$ cat config.mk
export PLATFORM = asap7
export DESIGN_NAME = cpu_step_sequencer
export DESIGN_NICKNAME = d
export VERILOG_FILES = /design/src/rtl/cpu_pkg.sv /design/src/rtl/button_debouncer.sv /design/src/rtl/cpu_step_sequencer.sv
export SDC_FILE = /design/constraint.sdc
export NUM_CORES = 1
export LEC_CHECK = 0
export BUFFER_PORTS_ARGS = -buffer_cell BUFx2_ASAP7_75t_R
export CELL_PAD_IN_SITES_DETAIL_PLACEMENT = 1
export CELL_PAD_IN_SITES_GLOBAL_PLACEMENT = 1
export CORE_UTILIZATION = 52
export CORNER = BC
export CTS_CLUSTER_SIZE = 20
export DETAILED_ROUTE_END_ITERATION = 8
export PLACE_DENSITY_LB_ADDON = 0.1
export SLEW_MARGIN = 20
export SYNTH_ARGS = -nofsm -noshare
export SYNTH_HDL_FRONTEND = slang
export SYNTH_SLANG_ARGS = --single-unit
$ cat constraint.sdc
# times in ps, capacitances in fF
create_clock -name clk -period 490 [get_ports clk]
set_input_delay 98 -clock clk [delete_from_list [all_inputs] [get_ports clk]]
set_output_delay 98 -clock clk [all_outputs]
set_load 5 [all_outputs]
$ cat src/rtl/cpu_pkg.sv
// Shared definitions for the semi-CPU control path: phase codes and their width.
package cpu_pkg;

  localparam int PHASE_W = 3;

  localparam logic [PHASE_W-1:0] PHASE_IDLE    = 3'd0;
  localparam logic [PHASE_W-1:0] PHASE_FETCH   = 3'd1;
  localparam logic [PHASE_W-1:0] PHASE_DECODE  = 3'd2;
  localparam logic [PHASE_W-1:0] PHASE_EXECUTE = 3'd3;
  localparam logic [PHASE_W-1:0] PHASE_WB      = 3'd4;
  localparam logic [PHASE_W-1:0] PHASE_HALTED  = 3'd7;

  typedef enum logic [PHASE_W-1:0] {
    ST_IDLE    = PHASE_IDLE,
    ST_FETCH   = PHASE_FETCH,
    ST_DECODE  = PHASE_DECODE,
    ST_EXECUTE = PHASE_EXECUTE,
    ST_WB      = PHASE_WB,
    ST_HALTED  = PHASE_HALTED
  } phase_e;

endpackage

$ cat src/rtl/button_debouncer.sv
// Synchronizes a raw push button and accepts a new level only after it has been
// stable for DEBOUNCE_CYCLES cycles; emits a one-cycle pulse on each accepted press.
module button_debouncer #(
  parameter int DEBOUNCE_CYCLES = 1_000_000
) (
  input  logic clk,
  input  logic reset,
  input  logic btn_raw,
  output logic level,
  output logic rise_pulse
);

  localparam int CW = (DEBOUNCE_CYCLES > 2) ? $clog2(DEBOUNCE_CYCLES) : 1;
  localparam logic [CW-1:0] CNT_MAX = CW'(DEBOUNCE_CYCLES - 1);

  logic          sync1_q, sync2_q;
  logic          level_q, level_d;
  logic          rise_q, rise_d;
  logic [CW-1:0] cnt_q, cnt_d;

  // Counter runs only while the synced input disagrees with the accepted level.
  always_comb begin
    cnt_d   = '0;
    level_d = level_q;
    rise_d  = 1'b0;
    if (sync2_q != level_q) begin
      if (cnt_q == CNT_MAX) begin
        level_d = ~level_q;
        rise_d  = ~level_q;
      end else begin
        cnt_d = cnt_q + 1'b1;
      end
    end
  end

  always_ff @(posedge clk) begin
    if (reset) begin
      sync1_q <= 1'b0;
      sync2_q <= 1'b0;
      level_q <= 1'b0;
      rise_q  <= 1'b0;
      cnt_q   <= '0;
    end else begin
      sync1_q <= btn_raw;
      sync2_q <= sync1_q;
      level_q <= level_d;
      rise_q  <= rise_d;
      cnt_q   <= cnt_d;
    end
  end

  assign level      = level_q;
  assign rise_pulse = rise_q;

endmodule

$ cat src/rtl/cpu_step_sequencer.sv
// Multi-cycle FETCH/DECODE/EXECUTE/WRITEBACK sequencer for the semi-CPU, started by a
// debounced step button or a free-running tick; HALT parks it until reset.
module cpu_step_sequencer
  import cpu_pkg::*;
#(
  parameter int DEBOUNCE_CYCLES = 1_000_000,
  parameter int RUN_DIV         = 50_000_000,
  parameter int CNT_W           = 16
) (
  input  logic               clk,
  input  logic               reset,
  input  logic               step_btn,
  input  logic               run_mode,
  input  logic               halt_instr,
  input  logic               reg_write,
  output logic               ir_load,
  output logic               alu_latch,
  output logic               rf_we,
  output logic               pc_inc,
  output logic               busy,
  output logic               halted,
  output logic [PHASE_W-1:0] phase,
  output logic [CNT_W-1:0]   retired
);

  localparam int PW = (RUN_DIV > 2) ? $clog2(RUN_DIV) : 1;
  localparam logic [PW-1:0] PRE_MAX = PW'(RUN_DIV - 1);

  logic           btn_level;
  logic           step_pulse;
  logic [PW-1:0]  pre_q, pre_d;
  logic           run_tick;
  logic           trigger;
  phase_e         state_q, state_d;
  logic [CNT_W-1:0] retired_q, retired_d;

  button_debouncer #(
    .DEBOUNCE_CYCLES(DEBOUNCE_CYCLES)
  ) u_step_db (
    .clk       (clk),
    .reset     (reset),
    .btn_raw   (step_btn),
    .level     (btn_level),
    .rise_pulse(step_pulse)
  );

  // Prescaler is parked at 0 in single-step mode so run mode always starts a full period.
  assign run_tick = run_mode && (pre_q == PRE_MAX);
  assign trigger  = run_mode ? run_tick : step_pulse;

  always_comb begin
    pre_d = '0;
    if (run_mode) begin
      pre_d = run_tick ? '0 : pre_q + 1'b1;
    end
  end

  // Triggers outside IDLE are simply ignored rather than remembered.
  always_comb begin
    state_d = state_q;
    unique case (state_q)
      ST_IDLE:    if (trigger) state_d = ST_FETCH;
      ST_FETCH:   state_d = ST_DECODE;
      ST_DECODE:  state_d = halt_instr ? ST_HALTED : ST_EXECUTE;
      ST_EXECUTE: state_d = ST_WB;
      ST_WB:      state_d = ST_IDLE;
      ST_HALTED:  state_d = ST_HALTED;
      default:    state_d = ST_IDLE;
    endcase
  end

  always_comb begin
    retired_d = retired_q;
    if (state_q == ST_WB) begin
      retired_d = retired_q + 1'b1;
    end
  end

  always_ff @(posedge clk) begin
    if (reset) begin
      state_q   <= ST_IDLE;
      pre_q     <= '0;
      retired_q <= '0;
    end else begin
      state_q   <= state_d;
      pre_q     <= pre_d;
      retired_q <= retired_d;
    end
  end

  assign ir_load   = (state_q == ST_FETCH);
  assign alu_latch = (state_q == ST_EXECUTE);
  assign pc_inc    = (state_q == ST_WB);
  assign rf_we     = (state_q == ST_WB) && reg_write;
  assign busy      = (state_q == ST_FETCH) || (state_q == ST_DECODE) ||
                     (state_q == ST_EXECUTE) || (state_q == ST_WB);
  assign halted    = (state_q == ST_HALTED);
  assign phase     = state_q;
  assign retired   = retired_q;

  logic unused_level;
  assign unused_level = btn_level;

endmodule

$ cat asap7_excerpts/config.mk
# Excerpt of asap7/config.mk
# A value set with ?= is a default, which the design's own settings replace.
export DONT_USE_CELLS          = *x1p*_ASAP7* *xp*_ASAP7*
export DONT_USE_CELLS          += SDF* ICG*
export MIN_ROUTING_LAYER       ?= M2
export MIN_CLK_ROUTING_LAYER   ?= M4
export MAX_ROUTING_LAYER       ?= M7
$ cat asap7_excerpts/tech.lef
# Excerpt of asap7/lef/asap7_tech_1x_201209.lef
LAYER M1
  TYPE ROUTING ;
  DIRECTION VERTICAL ;
  PITCH 0.036 ;
  WIDTH 0.018 ;
END M1
LAYER M2
  TYPE ROUTING ;
  DIRECTION HORIZONTAL ;
  WIDTH 0.018 ;
  PITCH 0.045 0.036 ;
END M2
LAYER M3
  TYPE ROUTING ;
  DIRECTION VERTICAL ;
  PITCH 0.036 ;
  WIDTH 0.018 ;
END M3
LAYER M4
  TYPE ROUTING ;
  DIRECTION HORIZONTAL ;
  PITCH 0.048 ;
  WIDTH 0.024 ;
END M4
LAYER M5
  TYPE ROUTING ;
  DIRECTION VERTICAL ;
  PITCH 0.048 ;
  WIDTH 0.024 ;
END M5
LAYER M6
  TYPE ROUTING ;
  DIRECTION HORIZONTAL ;
  PITCH 0.064 ;
  WIDTH 0.032 ;
END M6
LAYER M7
  TYPE ROUTING ;
  DIRECTION VERTICAL ;
  PITCH 0.064 ;
  WIDTH 0.032 ;
  TYPE ROUTING ;
  DIRECTION VERTICAL ;
END M7
# Excerpt of asap7/lef/asap7sc7p5t_28_R_1x_220121a.lef
SITE asap7sc7p5t
  CLASS CORE ;
  SIZE 0.054 BY 0.270 ;
END asap7sc7p5t
$ cat asap7_excerpts/setRC.tcl
# Excerpt of asap7/setRC.tcl
# Resistance in kohm and capacitance in fF, per um of wire. Final timing uses extracted values instead.
set_layer_rc -layer M2 -resistance 4.62311E-02 -capacitance 1.84542E-01
set_layer_rc -layer M3 -resistance 3.63251E-02 -capacitance 1.53955E-01
set_layer_rc -layer M4 -resistance 2.03083E-02 -capacitance 1.89434E-01
set_layer_rc -layer M5 -resistance 1.93005E-02 -capacitance 1.71593E-01
set_layer_rc -layer M6 -resistance 1.18619E-02 -capacitance 1.76146E-01
set_layer_rc -layer M7 -resistance 1.25311E-02 -capacitance 1.47030E-01
set_wire_rc -signal -resistance 3.23151E-02 -capacitance 1.73323E-01
set_wire_rc -clock -resistance 5.13971E-02 -capacitance 1.44549E-01
$ cat asap7_excerpts/cells.lib
/* Excerpt of the cell library that the flow read, with its values unchanged. Cells: for some kinds
   of gate, the type with the most instances after synthesis of the first run. Some cells of the
   worst setup path after layout of the first run are included. Delay tables are given for some arcs
   of that path, cut to the rows and columns near its slews and loads. Where several tables fit an
   arc's edges, the slowest sets its delay; tables that set no delay on this path are left out. All
   files have the units and conditions of the first. Everything else is left out. */
/* asap7/lib/NLDM/asap7sc7p5t_INVBUF_RVT_FF_nldm_220122.lib.gz */
library (asap7sc7p5t_INVBUF_RVT_FF_nldm_211120) {
  delay_model : table_lookup;
  capacitive_load_unit (1,ff);
  leakage_power_unit : "1pW";
  time_unit : "1ps";
  voltage_unit : "1V";
  nom_temperature : 0;
  nom_voltage : 0.77;
  operating_conditions (PVT_0P77V_0C) {
    process : 1;
    temperature : 0;
    voltage : 0.77;
  }
  lu_table_template (delay_template_7x7_x1) {
    variable_1 : input_net_transition;
    variable_2 : total_output_net_capacitance;
  }
  cell (BUFx2_ASAP7_75t_R) {
    area : 0.0729;
    pin (Y) {
      direction : output;
      function : "A";
      max_capacitance : 92.16;
      timing () {
        related_pin : "A";
        timing_sense : positive_unate;
        timing_type : combinational;
        cell_fall (delay_template_7x7_x1) {
          index_1 ("5, 10, 20");
          index_2 ("2.88, 5.76, 11.52");
          values ( \
            "15.6055, 19.421, 26.363", \
            "17.2451, 21.0313, 27.9712", \
            "20.3794, 24.1683, 31.066" \
          );
        }
      }
    }
    pin (A) {
      direction : input;
      capacitance : 0.577042;
    }
  }
  cell (INVx1_ASAP7_75t_R) {
    area : 0.04374;
    leakage_power () {
      value : 32.6162;
    }
    pin (Y) {
      direction : output;
      function : "!A";
      max_capacitance : 46.08;
      timing () {
        related_pin : "A";
        timing_sense : negative_unate;
        timing_type : combinational;
        cell_rise (delay_template_7x7_x1) {
          index_1 ("40, 80");
          index_2 ("5.76, 11.52");
          values ( \
            "30.6086, 45.8807", \
            "41.2033, 59.6935" \
          );
        }
      }
    }
    pin (A) {
      direction : input;
      capacitance : 0.683716;
    }
  }
}
/* asap7/lib/NLDM/asap7sc7p5t_SIMPLE_RVT_FF_nldm_211120.lib.gz */
library (asap7sc7p5t_SIMPLE_RVT_FF_nldm_250407) {
  lu_table_template (delay_template_7x7) {
    variable_1 : input_net_transition;
    variable_2 : total_output_net_capacitance;
  }
  cell (NOR2x1_ASAP7_75t_R) {
    area : 0.08748;
    cell_leakage_power : 45.8729;
    leakage_power () {
      value : 45.8729;
    }
    pin (Y) {
      direction : output;
      function : "(!A * !B)";
      max_capacitance : 46.08;
    }
    pin (A) {
      direction : input;
      capacitance : 1.08944;
    }
    pin (B) {
      direction : input;
      capacitance : 1.10419;
    }
  }
  cell (XNOR2x2_ASAP7_75t_R) {
    area : 0.16038;
    pin (Y) {
      direction : output;
      function : "(A * B) + (!A * !B)";
      max_capacitance : 92.16;
      timing () {
        related_pin : "A";
        timing_sense : negative_unate;
        timing_type : combinational;
        when : "!B";
        cell_fall (delay_template_7x7) {
          index_1 ("40, 80, 160");
          index_2 ("1.44, 2.88");
          values ( \
            "31.4746, 34.0404", \
            "35.9253, 38.4857", \
            "41.8263, 44.3964" \
          );
        }
      }
    }
    pin (A) {
      direction : input;
      capacitance : 1.08224;
    }
    pin (B) {
      direction : input;
      capacitance : 1.01434;
    }
  }
}
/* asap7/lib/NLDM/asap7sc7p5t_SEQ_RVT_FF_nldm_220123.lib */
library (asap7sc7p5t_SEQ_RVT_FF_nldm_220123) {
  lu_table_template (delay_template_7x7) {
    variable_1 : input_net_transition;
    variable_2 : total_output_net_capacitance;
  }
  cell (DFFHQNx1_ASAP7_75t_R) {
    area : 0.2916;
    leakage_power () {
      value : 150.698;
    }
    pin (QN) {
      direction : output;
      function : "IQN";
      max_capacitance : 46.08;
      timing () {
        related_pin : "CLK";
        timing_sense : non_unate;
        timing_type : rising_edge;
        cell_fall (delay_template_7x7) {
          index_1 ("20, 40, 80");
          index_2 ("2.88, 5.76, 11.52");
          values ( \
            "45.8049, 54.6668, 69.46", \
            "49.7248, 58.5865, 73.3693", \
            "54.8955, 63.7651, 78.5317" \
          );
        }
      }
    }
    pin (CLK) {
      direction : input;
      capacitance : 0.52201;
    }
    pin (D) {
      direction : input;
      capacitance : 0.62135;
    }
    ff (IQN,IQNN) {
      clocked_on : "CLK";
      next_state : "!D";
    }
  }
}
## Word level (Yosys, flattened, before mapping)

Cells that the tools add are included.

| storage, ports and cells | value |
|---|---|
| register bits | 69 |
| bits in latches | 0 |
| RAM bits | 0 |
| bits in read-only memories | 0 |
| bits of input ports | 6 |
| word-level logic and storage cells | 38 |
| memories | 0 |

| cells by class | value |
|---|---|
| add/subtract/negate cells | 3 |
| multiply operators | 0 |
| divide/modulo/power cells | 0 |
| order comparisons | 0 |
| eq/ne operators | 9 |
| shift operators | 0 |
| mux-type cells | 4 |
| bitwise gates (word level) | 4 |
| reductions and logical operators | 10 |

Operators with widths:

| operator | number |
|---|---|
| adder 26 x 1 -> 26 bit (second input constant) | 1 |
| == test 26 bit (second input constant) | 1 |
| adder 20 x 1 -> 20 bit (second input constant) | 1 |
| == test 20 bit (second input constant) | 1 |
| adder 16 x 1 -> 16 bit (second input constant) | 1 |
| one-hot mux 3 bit (5 select lines) | 1 |
| OR reduction 3 bit | 3 |
| == test 3 x 2 -> 1 bit (second input constant) | 2 |
| == test 3 bit (second input constant) | 2 |
| 2-to-1 mux 3 bit | 2 |
| NOT 1 bit | 4 |
| == test 3 x 1 -> 1 bit (second input constant) | 1 |
| zero test 3 bit | 1 |
| logical OR 1 bit | 3 |
| logical AND 1 bit | 2 |
| != test 2 bit (second input constant) | 1 |
| AND reduction 2 bit | 1 |
| 2-to-1 mux 1 bit | 1 |
| != test 1 bit | 1 |

## Longest topological paths before layout

Gate-level depths: netlist of the first run.

| logic depth | value |
|---|---|
| depth after elaboration | 5 |
| gate-level depth with buffers | 6 |
| depth with buffers taken out | 4 |

## Modules after synthesis

From an unflattened synthesis of the first run, not the netlist that was laid out.

| second synthesis, totals | value |
|---|---|
| cells, all modules | 331 |
| area total of the unflattened synthesis | 44.848 sq um |

Modules (own cells, without submodules):

| module | instances | cells each | area an instance (sq um) |
|---|---|---|---|
| cpu_step_sequencer | 1 | 227 | 30.195 |
| button_debouncer | 1 | 104 | 14.653 |

## Worst setup path before layout of the first run

OpenSTA, ideal clock, no wires.

| timing path | value |
|---|---|
| kind | input to register |
| start | input run_mode |
| end | register pre_q[9] |
| library setup time | 12.5 ps |
| arrival time | 231.0 ps |
| required time | 477.5 ps |
| slack | 246.5 ps |
| stages | 6 |
| buffers on the path | 2 |
| cell sequence | BUFx2 > AND4x1 > AND5x1 > AO31x2 > BUFx2 > AOI211x1 |

| between the ends | value |
|---|---|
| cells in the longest elaborated chain, start to end | 2 |

Ends and longest elaborated chain:

| what | line | RTL |
|---|---|---|
| start, declared | cpu_step_sequencer.sv:13 | `input logic run_mode,` |
| logical AND 1 bit / NOT 1 bit (equally long branches) | - |  |
| OR reduction 3 bit (no source line) * | - |  |
| end signal, assigned | cpu_step_sequencer.sv:86 | `pre_q <= pre_d;` |
| end, declared | cpu_step_sequencer.sv:31 | `logic [PW-1:0] pre_q, pre_d;` |

Mark *: on every way between the ends. The rest lies on a longest branch, timed or not.
A chain may end at the register's enable or synchronous reset.

## Worst setup path after layout of the first run

| timing path | value |
|---|---|
| start | register state_q[2] (netlist: phase[2]) |
| end | output busy |

| between the ends | value |
|---|---|
| cells in the longest elaborated chain, start to end | 4 |

Ends and longest elaborated chain:

| what | line | RTL |
|---|---|---|
| start, declared | cpu_step_sequencer.sv:34 | `phase_e state_q, state_d;` |
| start signal, assigned | cpu_step_sequencer.sv:85 | `state_q <= state_d;` |
| == test 3 x 1 -> 1 bit / == test 3 x 2 -> 1 bit (equally long branches) | cpu_step_sequencer.sv:95 | `assign busy = (state_q == ST_FETCH) \|\| (state_q == ST_DECODE) \|\|` |
| logical OR 1 bit (2 in series) | cpu_step_sequencer.sv:95 |  |
| logical OR 1 bit * | cpu_step_sequencer.sv:96 | `(state_q == ST_EXECUTE) \|\| (state_q == ST_WB);` |
| end, declared | cpu_step_sequencer.sv:20 | `output logic busy,` |

Marks and branches as above.

## Cells and area after synthesis of the first run, for the excerpt's cell types

Instances and area:

| cell type | number | area (sq um) |
|---|---|---|
| DFFHQNx1 | 69 | 20.120 |
| INVx1 | 32 | 1.400 |
| NOR2x1 | 30 | 2.624 |
| BUFx2 | 18 | 1.312 |
| XNOR2x2 | 9 | 1.443 |
| other types (28) | 213 | 23.678 |
| total | 371 | 50.578 |

## Cell delays on the worst setup path of the routed design of the first run

With extracted wires. A load is pins plus wire; the timer also models wire resistance, so a delay can differ from the table's value at that load.

| start of the path | value |
|---|---|
| kind | register to output |
| launch clock arrival | 46.3 ps |

Arc by arc:

| cell type | arc | edges | wire delay to the input (ps) | input transition (ps) | fanout | load capacitance (fF) | arc delay (ps) |
|---|---|---|---|---|---|---|---|
| DFFHQNx1 | CLK->QN | rise->fall | 0.0 | 27.8 | 11 | 8.99 | 63.4 |
| INVx1 | A->Y | fall->rise | 1.3 | 57.3 | 8 | 6.30 | 36.6 |
| XNOR2x2 | A->Y | rise->fall | 0.2 | 49.4 | 1 | 0.66 | 31.1 |
| BUFx2 | A->Y | fall->fall | 0.1 | 7.4 | 1 | 5.12 | 19.0 |

| at the end point | value |
|---|---|
| arrival time | 198.5 ps |
| required time | 392.0 ps |
| slack | 193.5 ps |

==> metrics, run 1 <==
share of layout cells above drive strength 1=0.241; crit path time final=about 300 ps; clk_skew=~4.3 ps; Max-cap violations=0; most common cell in the netlist=DFFHQNx1; I/O pins=31; Filler Cells Inserted=between 600 and 700; Clk Latency, worst-skew pair=about 48 ps; register area=around 20 um2; GRT Util Overall=0.0766; setup_tns=0 ps; Synth Cell Area=between 50 and 60 um2; Final Cell Area=approximately 55 um2; run status=finished clean; Core Area=between 90 and 100 um2; # nets final=just under 400; vias per cell=between 7 and 8; RSZ-0062 raised after global routing=false; Cell Rows=36; Leak Pwr=~31 nW; via total after detailed routing=~3,300; Post-synth top cells=DFFHQNx1 (69), INVx1 (32), NOR2x1 (30), AND3x1 (27), OR3x1 (25); Routed Antenna Nets=0; FFs w/ async S/R, synth=0; # H-tree levels=3; CTS-repair resized insts=0; final setup margin=just under 200 ps; DR pass1 iterations=3; Slew HR=0.584; post-synthesis sequential area ratio=0.398; CP startpoint kind=flop; final max-slew violation count=0; most common flop cell mapped by yosys=DFFHQNx1; vias in the first global route=3,291; deepest clock path buffer count=2; Yosys warning total=1; Critical Path RT=a little under 400 ps; fmax=3370 MHz; Compound-Gate Fraction of Synth Area=0.134; synthesized flop and latch total=roughly 70; largest family of logic cells by synthesized area=simple AND/OR/NAND/NOR gates; post-DP HPWL=a little under 600 um; Adder-Cell Fraction of Synth Area=0; Max rail drop VDD=about 2.3 mV; Synth top area share=0.398; clock root cell=BUFx2; die area=roughly 140 um2; worst path cell trace=INVx1 > XNOR2x2 > BUFx2; WS Path Type=reg -> out; Ant. Diodes=0; initial DRC count=58; Place WS=between 150 and 200 ps; Avg Synthesized Cell Area=between 0.1 and 0.15 um2; Sink Count=between 60 and 70; max incr delay on CP=approximately 63 ps; first-pass GRT wire length=around 1400 um; class of the worst hold path=reg -> reg; hold slack=approximately 34 ps; Remaining DRCs=0; Overflow after GRT=0; Crit Path Max Fanout=11; Die Width=roughly 12 um; Hold Fails Final Rpt=0; Distinct cells, synth=33; post-synthesis simple-gate area fraction=0.357; total CTS buffers=9; Post-Route WL=between 800 and 900 um; starting density of the core=0.529; drt wl/cell=around 1.8 um; Tcrit/Tclk final=0.605; IO buf count=30; area of the multi-input gates=roughly 27 um2; WP data arrival=roughly 200 ps; pin count of the biggest net entering global routing=27; CP endpoint kind=output pin; fin util=0.574; Area contributors post-synth=DFFHQNx1 (40%), NOR2x1 (5.2%), AND3x1 (4.7%); CTS tree=built; Post-Syn Nets=about 380; layout overhead on the synthesized area=8.39%; PwrDens=8120 mW/mm2; die height=about 12 um; final setup fails=0; clock-pin transition on the worst setup and hold timing paths=around 29 ps; XOR/XNOR share of the synthesized area=0.0476; Worst-Margin Slew=133 ps; Placed Area=around 53 um2; CP max-delay cell=DFFHQNx1; buffer count from post-CTS setup fixing=0; cell count after synthesis=371; area leader, netlist=DFFHQNx1; Post-CTS Hold Buffers=0; placer congestion estimate=0.519
-- where the power goes --
part	internal (W)	total, W	switching [W]
Clock	0.0000734	0.000160	0.0000866
Combinational	0.0000269	0.0000617	0.0000348
Sequential	0.000217	0.000224	0.00000605
Total	0.000318	0.000445	0.000127
-- state kept, by name, indices dropped and copies added (netlist names) --
signal,cells
pre_q,26
u_step_db.cnt_q,20
retired,16
phase,3
u_step_db.level,1
u_step_db.rise_pulse,1
u_step_db.sync1_q,1
u_step_db.sync2_q,1
-- final timing paths --
path / from / to / slack [ps] / cells past startpoint
worst min-delay path: u_step_db.sync1_q$_SDFF_PP0_ / u_step_db.sync2_q$_SDFF_PP0_ / 34 / 1
worst max-delay path: phase[2]$_SDFFE_PP0P_ / busy / 193 / 3
worst max register to register: pre_q[0]$_SDFF_PP0_ / pre_q[13]$_SDFF_PP0_ / 231 / 4
worst min register to register: u_step_db.sync1_q$_SDFF_PP0_ / u_step_db.sync2_q$_SDFF_PP0_ / 34 / 1
-- cells by family (layout without fill, tap and decap cells) --
family / Yosys count / in the layout
buf+inv: 54 / 78
simple gates: 182 / 182
flops: 69 / 69
xor+xnor: 15 / 15
compound gates: 51 / 51
-- critical path, delay by kind of cell (launching register included) --
family	cells	cell delay, ps
flops	1	63
xor+xnor	1	31
buf+inv	2	56
-- per-layer routing --
metal | track usage | up-vias | wire [um]
M6 | 0 | 0 | 0
M2 | 0.172 | 1839 | 356
M5 | 0.0238 | 0 | 24
M3 | 0.152 | 87 | 412
M7 | 0 | - | 0
M4 | 0.0273 | 33 | 36
M1 | - | 1361 | -
-- layout by cell type, fill, tap and decap left out, drive strengths merged --
cell / instances
DFFHQN: 69
BUF: 41
INV: 37
NOR2: 31
AND3: 27
OR3: 27
OR4: 21
AND4: 20
OAI21: 16
NAND2: 14
AO21: 11
NOR3: 10
XNOR2: 9
OR5: 9
AND2: 8
OR2: 7
AND5: 6
XOR2: 6
AOI211: 6
AO31: 5
OA21: 5
AOI21: 3
OA211: 2
NAND3: 2
OA31: 2
AOI221: 1
-- stage by stage --
step	power (W)	instances
5_1_grt	0.000457	467
3_3_place_gp	0.000294	451
4_1_cts	0.000448	467
6_report	0.000445	467
3_5_place_dp	0.000295	451
2_1_floorplan	0.000282	371
-- cell type report --
type                    count  area share
flip-flops and latches     69       0.367
multi-input cells         248       0.497
inverters                  32      0.0255
clock buffers              11      0.0242
clock inverters             5     0.00851
repair buffers             30      0.0399
well taps                  72      0.0383
Power figures use the tool's default switching activity.
==> run 2, diff against run 1 <==
--- a/config.mk
+++ b/config.mk
@@ -5,10 +5,11 @@
 export SDC_FILE = /design/constraint.sdc
 export NUM_CORES = 1
 export LEC_CHECK = 0
+export ABC_AREA = 1
 export BUFFER_PORTS_ARGS = -buffer_cell BUFx2_ASAP7_75t_R
 export CELL_PAD_IN_SITES_DETAIL_PLACEMENT = 1
 export CELL_PAD_IN_SITES_GLOBAL_PLACEMENT = 1
-export CORE_UTILIZATION = 52
+export CORE_UTILIZATION = 44
 export CORNER = BC
 export CTS_CLUSTER_SIZE = 20
 export DETAILED_ROUTE_END_ITERATION = 8
==> constraint.sdc (replaced) <==
# times in ps, capacitances in fF
create_clock -name clk -period 260 [get_ports clk]
set_input_delay 52 -clock clk [delete_from_list [all_inputs] [get_ports clk]]
set_output_delay 52 -clock clk [all_outputs]
set_load 5 [all_outputs]
==> run 2 against run 1 <==
Effect of this change: sequential power increased by 88%; worst hold slack worse by 18 ps; global-route usage fell by 0.71 points; non-clock buffer count is 4 higher; synthesized area grew 15%; cell count rose by 24%; wire length rose by 15%; critical path type unchanged; critical endpoint is now rf_we.
==> metrics, run 2 <==
run status=finished clean; most common flop cell mapped by yosys=DFFHQNx1; crit path time final=between 200 and 250 ps; WP data arrival=196 ps (-2 ps); pin count of the biggest net entering global routing=15 (-44%); initial DRC count=41 (-29%); post-synthesis sequential area ratio=0.347 (-0.0511); max FFs per register=26 (unchanged); setup_tns=0 ps (unchanged); GRT Util Overall=0.0696 (-0.00710); most common cell in the netlist=DFFHQNx1; first-pass GRT wire length=1610 um (+13%); clock-pin transition on the worst setup and hold timing paths=16 ps (-13 ps); Post-Syn Nets=459 (+22%); WS Path Type=reg -> out; CP max-delay cell=DFFHQNx2; DR pass1 iterations=3 (unchanged); Final Cell Area=63.6 um2 (+16%); cell count after synthesis=453 (+22%); worst setup path end=rf_we; Max rail drop VDD=3.50 mV (+55%); IO buf count=30 (unchanged); drt wl/cell=1.65 um (-6.8%); via total after detailed routing=3,548 (+6.9%); vias in the first global route=3,596 (+9.3%); Synth top area share=0.347 (-0.0511); Yosys warning total=1 (unchanged); Worst Reg-to-Reg Cells=7 (+3); total CTS buffers=9 (unchanged); Avg Synthesized Cell Area=0.128 um2 (-6.0%); Crit Path Max Fanout=9 (-2); clk_skew=3.00 ps (-1.28 ps); fmax=4020 MHz; RSZ-0062 raised after global routing=false; Placed Area=61.9 um2 (+17%); Distinct cells, synth=38 (+15%); final setup fails=0 (unchanged); FF-to-FF setup slack=57 ps (-175 ps); max incr delay on CP=54 ps (-10 ps); Clk Latency, worst-skew pair=47 ps (about the same); I/O pins=31 (unchanged); PwrDens=12,800 mW/mm2 (+57%); die area=182 um2 (+29%); Synth Cell Area=58.0 um2 (+15%); Leak Pwr=37.6 nW (+19%); Tcrit/Tclk final=0.956; Critical Path RT=208 ps (-184 ps); Overflow after GRT=0 (unchanged); Reg with most FFs=pre_q; Core Area=130 um2 (+36%); final max-slew violation count=0 (unchanged); clock root cell=BUFx4; placer congestion estimate=0.529 (+1.9%); CP startpoint kind=flop; Area contributors post-synth=DFFHQNx1 (35%), NOR2x1 (8.0%), NAND2x1 (6.6%); Die Width=13.5 um (+14%); Cell Rows=42 (+17%); Max-cap violations=0 (unchanged); Post-Route WL=956 um (+15%); Worst-Margin Slew=72.1 ps (-61.0 ps); dpl cells=563 (+25%); layout overhead on the synthesized area=9.57%; Routed Antenna Nets=0 (unchanged); Ant. Diodes=0 (unchanged); class of the worst hold path=in -> reg; CTS tree=built; Slew HR=0.775 (+0.191); worst path cell trace=INVx2 > AND3x1 > AND2x2 > BUFx2; # H-tree levels=3 (unchanged); FFs w/ async S/R, synth=0 (unchanged); area leader, netlist=DFFHQNx1; most frequent cells in the layout=INVx1 (68), DFFHQNx1 (68), NOR2x1 (53), NAND2x1 (44), AND3x1 (37); FF-to-FF End=pre_q[20]$_SDFF_PP0_; buffer count from post-CTS setup fixing=0 (unchanged); CP endpoint kind=output pin; Post-synth top cells=DFFHQNx1 (69), INVx1 (68), NOR2x1 (53), NAND2x1 (44), AND3x1 (37); crit path from=phase[2]$_SDFFE_PP0P_; share of layout cells above drive strength 1=0.289 (+0.0490); post-DP HPWL=738 um (+27%); fin util=0.490 (-0.0841); deepest clock path buffer count=2 (unchanged); Remaining DRCs=0 (unchanged); Hold Fails Final Rpt=0 (unchanged); non-filler cells, final=578 (+24%); synthesized flop and latch total=69 (unchanged); vias per cell=6.14 (-14%); die height=13.5 um (+14%); worst r2r src=pre_q[0]$_SDFF_PP0_; starting density of the core=0.447 (-0.0825); Sink Count=69 (unchanged); # nets final=496 (+25%)
-- run 2: kinds of logic after synthesis --
| kind of cell | after synthesis | synth area share |
|---|---|---|
| AOI/OAI and AO/OA | 51 | 0.104 |
| and+or+nand+nor | 228 | 0.410 |
| DFF | 69 | 0.347 |
| xor gates and xnor gates | 22 | 0.0608 |
| buffers and inverters | 83 | 0.0789 |
-- run 2: area by class of cell --
| class | instances | area [um2] |
|---|---|---|
| timing repair buffer | 34 | 2.54 |
| sequential | 69 | 20.1 |
| clock buffer | 15 | 1.65 |
| fill | 884 | 66.2 |
| inverter | 75 | 3.48 |
| multi-input combinational | 301 | 33.3 |
| tap | 84 | 2.45 |
-- run 2: metal layers --
metal | up-vias | wire [um] | GRT usage
M7 | - | 0 | 0
M6 | 0 | 0 | 0
M5 | 0 | 28 | 0.0286
M4 | 32 | 58 | 0.0254
M3 | 106 | 438 | 0.132
M2 | 1903 | 430 | 0.155
M1 | 1507 | - | -
-- run 2: timing repair --
action	4_1_cts	5_1_grt
hold buffers	0	0
resized for setup	0	1
endpoints found under the setup margin	0	1
-- run 2: how the worst min path moves through the flow --
stage	start	endpoint	slack [ps]	depth (start not counted)
2_1_floorplan	u_step_db.sync1_q$_SDFF_PP0_	u_step_db.sync2_q$_SDFF_PP0_	33	1
3_3_place_gp	u_step_db.sync1_q$_SDFF_PP0_	u_step_db.sync2_q$_SDFF_PP0_	33	1
3_5_place_dp	u_step_db.sync1_q$_SDFF_PP0_	u_step_db.sync2_q$_SDFF_PP0_	33	1
4_1_cts	step_btn	u_step_db.sync1_q$_SDFF_PP0_	14	2
5_1_grt	step_btn	u_step_db.sync1_q$_SDFF_PP0_	12	2
6_report	step_btn	u_step_db.sync1_q$_SDFF_PP0_	16	2
-- run 2: worst max-delay path, delay by kind of cell, from the launching register on --
kind	cells	cell delay, ps
buffers and inverters	2	30
flip-flops	1	54
AND/OR/NAND/NOR	2	62
-- run 2: through the flow --
stage / total power (W) / hold slack (ps) / setup slack (ps)
after floorplan: 0.000517 / 32.7 / 59.5
after global placement: 0.000538 / 33.2 / 52.0
after detailed placement: 0.000539 / 33.3 / 49.8
after CTS: 0.000817 / 13.8 / 6.35
after global routing: 0.000834 / 12.4 / 3.49
final: 0.000811 / 15.8 / 11.5
-- run 2: where the power goes --
part	total (W)	switching, W	internal, W
Sequential	0.000421	0.0000104	0.000410
Combinational	0.000103	0.0000672	0.0000362
Clock	0.000287	0.000141	0.000146
Total	0.000811	0.000219	0.000592
==> run 3, diff against run 2 <==
--- a/config.mk
+++ b/config.mk
@@ -14,6 +14,7 @@
 export CTS_CLUSTER_SIZE = 20
 export DETAILED_ROUTE_END_ITERATION = 8
 export PLACE_DENSITY_LB_ADDON = 0.1
+export RECOVER_POWER = 100
 export SLEW_MARGIN = 20
 export SYNTH_ARGS = -nofsm -noshare
 export SYNTH_HDL_FRONTEND = slang
==> run 3 against run 2 <==
Effect of this change: first-iteration DRC count unchanged; core utilization down 0.29 points; sequential share of layout area rose by 0.19 points; critical path depth unchanged; flip-flop and latch count unchanged; combinational power hardly changed; sequential power about the same; wire length up 0.21%; clock power hardly changed; worst hold slack is essentially flat; global-route usage is the same; clock-buffer cell count stayed put; critical path type unchanged; critical endpoint unchanged.
==> metrics, run 3 (same netlist as run 2, synthesis figures left out) <==
crit path time final=249 ps (+0.101 ps); switching fraction of total power=0.270 (about the same); Post-CTS Hold Buffers=0 (unchanged); initial DRC count=41 (unchanged); share of layout cells above drive strength 1=0.273 (-0.0162); Worst-Margin Slew=101 ps (+29.3 ps); RSZ-0062 raised after global routing=false; CP endpoint kind=output pin; die area=182 um2 (unchanged); WP data arrival=197 ps (about the same); WP buf/inv=2 (unchanged); PwrDens=12,800 mW/mm2 (+0.49%); FF-to-FF setup slack=30 ps (-27 ps); final setup fails=0 (unchanged); final max-slew violation count=0 (unchanged); first-pass GRT wire length=1610 um (unchanged); max FFs per register=26 (unchanged); Worst Reg-to-Reg Cells=9 (+2); GRT Util Overall=0.0696 (unchanged); clock root cell=BUFx4; I/O pins=31 (unchanged); clock-pin transition on the worst setup and hold timing paths=16 ps (about the same); clk_skew=3.00 ps (unchanged); Core Area=130 um2 (unchanged); Placed Area=61.9 um2 (unchanged); WS Path Type=reg -> out; Min-Delay Path Depth=2 (unchanged); fmax=4020 MHz (about the same); Clk Latency, worst-skew pair=47 ps (about the same); Final Cell Area=63.2 um2 (-0.60%); pin count of the biggest net entering global routing=15 (unchanged); Cell Rows=42 (unchanged); Overflow after GRT=0 (unchanged); Crit Path Max Fanout=9 (unchanged); drt wl/cell=1.66 um (+0.21%); FF-to-FF End=pre_q[2]$_SDFF_PP0_; Ant. Diodes=0 (unchanged); vias in the first global route=3,596 (unchanged); Hold Fails Final Rpt=0 (unchanged); Max-cap violations=0 (unchanged); # H-tree levels=3 (unchanged); via total after detailed routing=3,554 (+0.17%); Critical Path RT=208 ps (about the same); post-DP HPWL=738 um (unchanged); crit path from=phase[2]$_SDFFE_PP0P_; Clk pwr share=0.354 (about the same); starting density of the core=0.447 (unchanged); placer congestion estimate=0.529 (unchanged); Worst path depth=4 (unchanged); vias per cell=6.15 (+0.17%); Sink Count=69 (unchanged); CP startpoint kind=flop; Max rail drop VDD=3.50 mV (about the same); Tcrit/Tclk final=0.956 (about the same); Routed Antenna Nets=0 (unchanged); setup_tns=0 ps (unchanged); CTS tree=built; total CTS buffers=9 (unchanged); max incr delay on CP=54 ps (about the same); Post-Route WL=958 um (+0.21%); most frequent cells in the layout=INVx1 (70), DFFHQNx1 (68), NOR2x1 (56), NAND2x1 (45), AND3x1 (38); IO buf count=30 (unchanged); Psw=0.000219 W (-0.10%); Die Width=13.5 um (unchanged); Flop pwr share=0.520 (about the same); # nets final=496 (unchanged); worst path cell trace=INVx2 > AND3x1 > AND2x2 > BUFx2; Reg with most FFs=pre_q; worst r2r src=pre_q[20]$_SDFF_PP0_; largest delay contributor family on the critical path=simple AND/OR/NAND/NOR gates; DR pass1 iterations=3 (unchanged); Remaining DRCs=0 (unchanged); worst setup path end=rf_we; CP max-delay cell=DFFHQNx2; Slew HR=0.683 (-0.0916); class of the worst hold path=in -> reg; internal power=0.000592 W (-0.11%); logic gate share of total power=0.126 (-0.002); run status=finished clean; deepest clock path buffer count=2 (unchanged); layout overhead on the synthesized area=8.92%; commonest non-fill, non-tap cell in the layout=INVx1; die height=13.5 um (unchanged); Leak Pwr=37.1 nW (-1.2%)
## run 3: cell types whose count changed in the layout (fill, tap and decap cells not counted), moves of 2 or more
cell and change:
NOR2x1 +3, NOR2x2 -3, BUFx2 +4, INVx1 +2, BUFx3 -4
## run 3: worst reg2reg max path, stage by stage, from the launching register on
cell and delay [ps]:
DFFHQNx1 53, NOR2x2 16, INVx1 16, NOR2x1 22
INVx4 12, NOR3x2 11, NAND2x1 11, OAI21x1 9
BUFx2 45, NOR2x2 22
## run 3: how the worst min path moves through the flow
stage,startpoint,end,slack [ps]
detailed placement,u_step_db.sync1_q$_SDFF_PP0_,u_step_db.sync2_q$_SDFF_PP0_,33
global placement,u_step_db.sync1_q$_SDFF_PP0_,u_step_db.sync2_q$_SDFF_PP0_,33
floorplan,u_step_db.sync1_q$_SDFF_PP0_,u_step_db.sync2_q$_SDFF_PP0_,33
finish,step_btn,u_step_db.sync1_q$_SDFF_PP0_,16
global route,step_btn,u_step_db.sync1_q$_SDFF_PP0_,12
CTS,step_btn,u_step_db.sync1_q$_SDFF_PP0_,14
## run 3: through the flow
step	hold WS, ps	setup WS [ps]	utilization	instances	power, W
finish	15.8	11.4	0.487	578	0.000810
detailed placement	33.3	49.8	0.477	563	0.000539
global route	12.4	3.48	0.487	578	0.000833
CTS	13.8	6.35	0.490	578	0.000817
global placement	33.2	52.0	0.477	563	0.000538
floorplan	32.7	59.5	-	453	0.000517
## run 3: power groups by stage
stage	Sequential (W)	Clock (W)	Combinational (W)
2_1_floorplan	0.000434	0	0.0000831
3_3_place_gp	0.000435	0	0.000103
3_5_place_dp	0.000435	0	0.000104
4_1_cts	0.000421	0.000293	0.000104
5_1_grt	0.000421	0.000305	0.000107
6_report	0.000421	0.000287	0.000102
## run 3: repair_timing
item,in CTS,in global routing
resized for setup,0,1
endpoints found under the setup margin,0,1
setup buffers,0,0
## run 3: layer usage
metal	vias up	global-route usage	wire length (um)	part of all wire
M3	109	0.132	439	0.46
M4	32	0.0254	59	0.062
M6	0	0	0	0
M1	1507	-	-	-
M5	0	0.0286	28	0.029
M7	-	0	0	0
M2	1906	0.155	430	0.45
## run 3: cell type report
cell class	instances	area [um2]
Fill cell	891	66.6
Multi-Input combinational cell	301	33.1
Sequential cell	69	20.1
Inverter	75	3.43
Timing Repair Buffer	34	2.48
Tap cell	84	2.45
Clock buffer	15	1.65
